<file path="config.mk">
export PLATFORM = asap7
export DESIGN_NAME = msf_frame_sequencer
export DESIGN_NICKNAME = d
export VERILOG_FILES = /design/src/rtl/msf_frame_sequencer.sv
export SDC_FILE = /design/constraint.sdc
export NUM_CORES = 1
export LEC_CHECK = 0
export BUFFER_PORTS_ARGS = -buffer_cell BUFx4_ASAP7_75t_R
export CAP_MARGIN = 20
export CORE_ASPECT_RATIO = 0.5
export CORE_MARGIN = 2
export CORE_UTILIZATION = 55
export CORNER = TC
export DETAILED_ROUTE_END_ITERATION = 10
export PLACE_DENSITY = 0.77
export SYNTH_ARGS = -nofsm -noshare
export SYNTH_HDL_FRONTEND = slang
export SYNTH_SLANG_ARGS = --single-unit
export TNS_END_PERCENT = 30
</file>
<file path="constraint.sdc">
# times in ps, capacitances in fF
create_clock -name clk_i -period 530 [get_ports clk_i]
set_input_delay 106 -clock clk_i [delete_from_list [all_inputs] [get_ports clk_i]]
set_output_delay 106 -clock clk_i [all_outputs]
set_load 0.5 [all_outputs]
</file>
<file path="src/rtl/msf_frame_sequencer.sv">
// msf_frame_sequencer: tracks MSF second index, captures A-bit time fields,
// checks B-bit odd parity and end-of-minute marker, commits on the next minute marker.
module msf_frame_sequencer #(
  parameter int LAST_SECOND  = 59,
  parameter bit CHECK_MARKER = 1'b1
) (
  input  logic       clk_i,
  input  logic       rst_ni,
  input  logic       bits_valid_i,
  input  logic       bits_is_second_00_i,
  input  logic [1:0] bits_data_i,
  output logic       synced_o,
  output logic [5:0] second_o,
  output logic       time_valid_o,
  output logic       frame_err_o,
  output logic [7:0] year_o,
  output logic [4:0] month_o,
  output logic [5:0] day_o,
  output logic [2:0] dow_o,
  output logic [5:0] hour_o,
  output logic [6:0] minute_o
);
  typedef enum logic {HUNT, RUN} state_t;
  state_t      state_q, state_d;
  logic [5:0]  second_q, second_d;
  logic [34:0] cap_q, cap_d;
  logic [34:0] time_q, time_d;
  logic [3:0]  par_q, par_d;
  logic        marker_bad_q, marker_bad_d;
  logic        time_valid_q, time_valid_d;
  logic        frame_err_q, frame_err_d;
  logic [5:0]  n;
  logic        a, b, good, in_run;
  assign a      = bits_data_i[1];
  assign b      = bits_data_i[0];
  assign in_run = state_q == RUN;
  assign n      = second_q + 6'd1;
  assign good   = second_q == 6'(LAST_SECOND) && &par_q && (!CHECK_MARKER || !marker_bad_q);
  always_comb begin
    state_d      = state_q;
    second_d     = second_q;
    cap_d        = cap_q;
    time_d       = time_q;
    par_d        = par_q;
    marker_bad_d = marker_bad_q;
    time_valid_d = 1'b0;
    frame_err_d  = 1'b0;
    if (bits_valid_i && bits_is_second_00_i) begin
      time_valid_d = in_run && good;
      frame_err_d  = in_run && !good;
      time_d       = (in_run && good) ? cap_q : time_q;
      state_d      = RUN;
      second_d     = '0;
      cap_d        = '0;
      par_d        = '0;
      marker_bad_d = 1'b0;
    end else if (bits_valid_i && in_run) begin
      if (second_q == 6'(LAST_SECOND)) begin
        frame_err_d = 1'b1;
        state_d     = HUNT;
        second_d    = '0;
      end else begin
        second_d     = n;
        cap_d        = (n >= 6'd17 && n <= 6'd51) ? {cap_q[33:0], a} : cap_q;
        par_d[0]     = par_q[0] ^ (a && n >= 6'd17 && n <= 6'd24) ^ (b && n == 6'd54);
        par_d[1]     = par_q[1] ^ (a && n >= 6'd25 && n <= 6'd35) ^ (b && n == 6'd55);
        par_d[2]     = par_q[2] ^ (a && n >= 6'd36 && n <= 6'd38) ^ (b && n == 6'd56);
        par_d[3]     = par_q[3] ^ (a && n >= 6'd39 && n <= 6'd51) ^ (b && n == 6'd57);
        // marker pattern 0,1,1,1,1,1,1,0 over seconds 52..59
        marker_bad_d = marker_bad_q | (n >= 6'd52 && n <= 6'd59 && a != (n >= 6'd53 && n <= 6'd58));
      end
    end
  end
  always_ff @(posedge clk_i or negedge rst_ni) begin
    if (!rst_ni) begin
      state_q      <= HUNT;
      second_q     <= '0;
      cap_q        <= '0;
      time_q       <= '0;
      par_q        <= '0;
      marker_bad_q <= 1'b0;
      time_valid_q <= 1'b0;
      frame_err_q  <= 1'b0;
    end else begin
      state_q      <= state_d;
      second_q     <= second_d;
      cap_q        <= cap_d;
      time_q       <= time_d;
      par_q        <= par_d;
      marker_bad_q <= marker_bad_d;
      time_valid_q <= time_valid_d;
      frame_err_q  <= frame_err_d;
    end
  end
  assign synced_o     = in_run;
  assign second_o     = second_q;
  assign time_valid_o = time_valid_q;
  assign frame_err_o  = frame_err_q;
  assign year_o       = time_q[34:27];
  assign month_o      = time_q[26:22];
  assign day_o        = time_q[21:16];
  assign dow_o        = time_q[15:13];
  assign hour_o       = time_q[12:7];
  assign minute_o     = time_q[6:0];
endmodule

</file>
==> results of run 1 <==
==> metal layers <==
| metal | vias up | track usage [%] |
|---|---|---|
| M5 | 0 | 1.345 |
| M7 | - | 0 |
| M3 | 222 | 11.36 |
| M4 | 36 | 2.590 |
| M2 | 2037 | 12.90 |
| M1 | 1333 | - |
| M6 | 0 | 0 |
==> final cells by class <==
cell class                      count  area (um^2)  area share, %
Timing Repair Buffer               51        5.293          7.905
Sequential cell                    84        31.84          47.56
Clock inverter                      4       0.3791         0.5662
Inverter                           51        2.231          3.332
Multi-Input combinational cell    189        20.65          30.84
Clock buffer                       12        1.371          2.047
Tie cell                           84        3.674          5.488
Tap cell                           52        1.516          2.265
==> worst max path at each step <==
| stage | to | slack, ps | depth (start not counted) |
|---|---|---|---|
| 4_1_cts | cap_q[14] | 126 | 5 |
| 6_report | cap_q[14] | 119 | 5 |
| 2_1_floorplan | cap_q[0] | 195 | 8 |
| 3_3_place_gp | cap_q[19] | 136 | 5 |
| 3_5_place_dp | cap_q[26] | 133 | 5 |
| 5_1_grt | cap_q[14] | 112 | 5 |
==> through the flow <==
step	utilization [%]	power, mW	setup slack, ps
after floorplan	-	0.1434	195.2
after global placement	64.66	0.1470	136.1
after detailed placement	64.66	0.1470	132.6
after CTS	66.40	0.2609	125.8
after global routing	66.40	0.2688	111.7
final	66.40	0.2596	119.3
==> registers in the layout (all words and copies together) (netlist names) <==
signal and count:
time_q 35, cap_q 35, synced_o 1, second_o 6, frame_err_o 1, marker_bad_q 1, time_valid_o 1, par_q 4
==> where the power goes <==
group | total, mW | internal (mW) | switching [mW]
clock | 0.116 | 0.0508 | 0.0652
combinational | 0.0329 | 0.00982 | 0.0231
sequential | 0.111 | 0.106 | 0.00481
==> Yosys cell counts <==
| library cell | number | area share, % |
|---|---|---|
| AND2x2 | 5 | 0.76 |
| AND3x1 | 5 | 0.76 |
| AND4x1 | 5 | 0.89 |
| AND5x1 | 1 | 0.20 |
| AND5x2 | 1 | 0.51 |
| AO21x1 | 12 | 1.8 |
| AO21x2 | 1 | 0.18 |
| AO22x1 | 1 | 0.23 |
| AO32x1 | 1 | 0.20 |
| AO33x2 | 1 | 0.25 |
| AOI211x1 | 2 | 0.61 |
| AOI21x1 | 3 | 0.61 |
| AOI221x1 | 2 | 0.71 |
| BUFx12f | 4 | 1.8 |
| BUFx2 | 15 | 1.9 |
| BUFx6f | 4 | 1.0 |
| DFFASRHQNx1 | 84 | 55 |
| INVx1 | 51 | 3.9 |
| NAND2x1 | 44 | 6.7 |
| NAND2x2 | 1 | 0.25 |
| NOR2x1 | 7 | 1.1 |
| NOR3x1 | 1 | 0.28 |
| OA211x2 | 4 | 0.81 |
| OA21x2 | 39 | 6.9 |
| OAI21x1 | 5 | 1.0 |
| OAI22x1 | 35 | 8.9 |
| OR2x2 | 2 | 0.30 |
| OR3x1 | 3 | 0.46 |
| OR4x1 | 5 | 0.89 |
| OR5x1 | 3 | 0.61 |
| TIEHIx1 | 1 | 0.076 |
==> cell families (layout without fill, tap and decap cells) <==
group                  after synthesis  in the layout  synth area share [%]
AOI/OAI and AO/OA                  106            106                 22.24
buffers and inverters               74            118                 8.623
DFF                                 84             84                 55.39
other                                1             84               0.07608
and+or+nand+nor                     83             83                 13.67
==> worst max-delay path: stages, from the launching register on <==
cell and delay, ps:
DFFASRHQNx1 97, OR4x1 57, OA211x2 46, OR4x1 49, AO21x2 89, OAI22x1 35
==> flow_summary.yaml, run 1 <==
floorplanning:
  fp.dieArea_um2: 207.3
  pin_count: 50
  core_area_um2: 100.8
  start_util_pct: 57.01
  fp-row-count: 26
  die_w_um: 18.46
  die_h_um: 11.23
placement:
  placed_cells: 511
  port_buffers: 49
  postPlaceCellArea_um2: 65.20
  dpl.hpwl_um: 677.4
  routabilityCongestion: 0.5159
yosys:
  ys_seq_elements: 84
  synth_warnings: 1
  syn_inst: 348
  synth_area_um2: 57.49
  syn_avg_cell_area_um2: 0.1652
  ys_seq_area_share_pct: 55.39
  post_synth_num_cell_types: 31
clocking:
  clock_sinks: 84
  cts_hold_buf: 0
  cts_setup_buffers: 0
  htreeDepth: 3
  cts_tree: "done"
  clockRootBuffer: "BUFx4"
  clk_latency_ps: 64
  clock_path_buffers: 2
  cts_buffers: 9
  clkTransAtPathRegs_ps: 27
  post_cts_resized: 0
critical_path:
  crit_type: "reg -> reg"
  reg2reg_from: "second_o[0]"
  rr_worst_depth: 5
  start_kind: "flip-flop"
  timing.reg2reg.setup_slack_ps: 119
  required_ps: 572
  crit_arrival_ps: 452
  timing.critical_path.from: "second_o[0]"
  r2r_end: "cap_q[14]"
  end_kind: "flip-flop"
  cp_max_fo: 35
sta:
  finalSetupViolations: 0
  post-route-period-util_pct: 77.49
  fmax_ghz: 2.435
  finalHoldViolations: 0
  worst_pin_slew_ps: 250.0
  worst_hold_slack_ps: 56.09
  rsz0062_at_grt: "no"
  period_minus_slack_ps: 410.7
  worst_clock_skew_ps: 4.768
  fin_setup_tns_ps: 0
  slew_viol_final: 0
  relSlewSlack_pct: 21.87
global_routing:
  grt_max_degree: 85
  grt_pass1_wl_mm: 1.586
  first_global_vias: 3304
  grtUsageTotal_pct: 5.776
  grt-ovfl-total: 0
min_path:
  hp-class: "in -> async"
cells_and_area:
  fin_area_um2: 66.95
  layout.nets: 476
  syn_to_final_growth_pct: 16.46
  drive_gt1_share_pct: 25.47
  instances_no_fill: 527
  diodes: 0
  fillers: 538
  mostFrequentLayoutCells: "DFFASRHQNx1 (84), TIEHIx1 (84), BUFx4 (58)"
detailed_routing:
  wl_m2_um: 363
  drt_iter0_markers: 130
  drc: 0
  dr_wl_m3_um: 477
  routed_wl_um: 959
  route.m4.wl_um: 97
  antenna_left: 0
  wl_per_cell_um: 1.820
  drt_pre_antenna_iters: 3
  viasPerCell: 6.884
  routed.top_layer: "M5"
  vias: 3628
power_and_ir_drop:
  power_density_nw_per_um2: 3878
  p_leak_nw: 50.45
  vdd_ir_drop_max_mv: 1.233
outcome:
  status: "finished clean"
run:
  drv_cap: 0
Power figures use the tool's default switching activity.
==> inputs of run 2 (changes only) <==
ABC_AREA = 1   (was default)
CORE_UTILIZATION = 54   (was 55)
PLACE_DENSITY = 0.79   (was 0.77)
clock period = 365 ps   (was 530 ps; I/O delays follow)
==> flow_summary.yaml, run 2 <==
outcome:
  status: "finished clean"
critical_path:
  r2r_end: "time_q[3]"
  end_kind: "flip-flop"
  start_kind: "flip-flop"
  required_ps: 414
  timing.reg2reg.setup_slack_ps: 6
  crit_arrival_ps: 408
  cp_max_fo: 71
  reg2reg_from: "second_o[4]"
  timing.critical_path.from: "second_o[4]"
  rr_worst_depth: 8
  crit_type: "reg -> reg"
placement:
  dpl.hpwl_um: 727.1
  postPlaceCellArea_um2: 71.85
  routabilityCongestion: 0.5312
  port_buffers: 49
floorplanning:
  fp.dieArea_um2: 223.0
  pin_count: 50
  die_w_um: 19.21
  start_util_pct: 56.69
  die_h_um: 11.61
  fp-row-count: 27
  core_area_um2: 110.2
sta:
  relSlewSlack_pct: 26.59
  slew_viol_final: 0
  period_minus_slack_ps: 359.5
  worst_clock_skew_ps: 4.373
  post-route-period-util_pct: 98.49
  finalSetupViolations: 0
  fin_setup_tns_ps: 0
  finalHoldViolations: 0
  rsz0062_at_grt: "yes"
  fmax_ghz: 2.782
  worst_pin_slew_ps: 234.9
clocking:
  clock_sinks: 84
  cts_buffers: 9
  clkTransAtPathRegs_ps: 28
  cts_tree: "done"
  clock_path_buffers: 2
  cts_hold_buf: 0
  htreeDepth: 3
  clockRootBuffer: "BUFx4"
  clk_latency_ps: 65
power_and_ir_drop:
  power_density_nw_per_um2: 6809
  vdd_ir_drop_max_mv: 3.086
  p_leak_nw: 59.90
yosys:
  syn_avg_cell_area_um2: 0.1440
  yosysTopAreaCell: "DFFASRHQNx1"
  synthArstFlopShare_pct: 100.0
  ys_seq_elements: 84
  synth_warnings: 1
  ys_top_cells_by_area: "DFFASRHQNx1 (51%), NOR2x1 (11%), NAND2x1 (6.9%), OA21x2 (5.7%), INVx1 (4.3%)"
  ys_seq_area_share_pct: 50.96
  ys_dominant_reg_cell: "DFFASRHQNx1"
  post_synth_num_cell_types: 32
  syn_inst: 434
  synthTopCellsByCount: "DFFASRHQNx1 (84), NOR2x1 (78), INVx1 (61)"
  synth_most_common_cell: "DFFASRHQNx1"
  synth_top_cell_area_share_pct: 50.96
  synth_area_um2: 62.49
detailed_routing:
  vias: 3964
  routed_wl_mm: 1.015
  drt_iter0_markers: 116
  dr_wl_m3_um: 485
  drc: 0
  drt_pre_antenna_iters: 3
  route.m4.wl_um: 104
  wl_m2_um: 406
  wl_per_cell_um: 1.619
  viasPerCell: 6.322
  antenna_left: 0
global_routing:
  grtUsageTotal_pct: 5.839
  grt_pass1_wl_mm: 1.736
  grt-ovfl-total: 0
  first_global_vias: 3621
  grt_max_degree: 85
cells_and_area:
  mostFrequentLayoutCells: "DFFASRHQNx1 (84), TIEHIx1 (84), NOR2x1 (78)"
  drive_gt1_share_pct: 26.18
  fillers: 602
  layout.nets: 574
  ff_latch_area_um2: 31.84
  diodes: 0
  fin_area_um2: 74.10
  syn_to_final_growth_pct: 18.57
  multi_input_area_um2: 25.70
run:
  drv_cap: 0
min_path:
  hp-class: "in -> async"
## run 2: cell families (layout without fill, tap and decap cells)
kind of cell / Yosys count / after routing / synth area share, %
AND/OR/NAND/NOR: 158 / 158 / 23.08
AO/OA/AOI/OAI: 101 / 101 / 16.75
buffers and inverters: 85 / 141 / 7.863
flip-flops: 84 / 84 / 50.96
XOR/XNOR: 5 / 5 / 1.283
other: 1 / 84 / 0.07000
## run 2: layout make-up
type	count	area share (%)
tap	54	2.125
sequential	84	42.98
inverter	64	3.857
timing repair buffer	61	8.678
tie	84	4.959
clock inverter	5	0.9642
multi-input combinational	264	34.69
clock buffer	11	1.751
## run 2: where the power goes
group	internal [mW]	switching [mW]
logic	0.0433	0.0452
clock network	0.0734	0.101
registers	0.207	0.0340
total	0.324	0.181
## run 2: critical path, stage by stage, from the launching register on
cell,delay [ps]
DFFASRHQNx1,69
NOR2x1,28
AND2x2,29
AND3x2,36
INVx2,16
NOR2x1,16
AND3x1,34
BUFx24,33
OA21x2,43
## run 2: routing by layer
| layer | up-vias | share of wire, % | track usage (%) |
|---|---|---|---|
| M7 | - | 0 | 0 |
| M6 | 0 | 0 | 0 |
| M5 | 0 | 1.9 | 1.129 |
| M4 | 38 | 10 | 2.721 |
| M3 | 210 | 48 | 10.96 |
| M2 | 2174 | 40 | 13.77 |
| M1 | 1542 | - | - |
## run 2: per-stage QoR
stage                     utilization [%]  total power, mW  setup slack (ps)  hold slack, ps  cells
after CTS                           67.01           0.5067             4.123           45.82    625
final                               67.22           0.5045             5.512           31.19    627
after global placement              65.19           0.3337             17.50           58.68    609
after global routing                67.22           0.5236            -3.761           41.22    627
after detailed placement            65.19           0.3352             8.599           58.22    609
after floorplan                         -           0.3191             37.24           51.84    517
## run 2: worst max path at each step
stage               depth (start not counted)  slack, ps          to
floorplan                                   9         37  time_q[10]
global placement                           10         18   cap_q[34]
detailed placement                         10          9   cap_q[26]
CTS                                        10          4   cap_q[25]
global route                               10         -4   cap_q[26]
finish                                      8          6   time_q[3]
## run 2: repair_timing
action / in CTS / in global routing
setup buffers: 0 / 2
hold endpoints to repair: 0 / 0
resized for setup: 0 / 3
setup endpoints to repair: 0 / 48
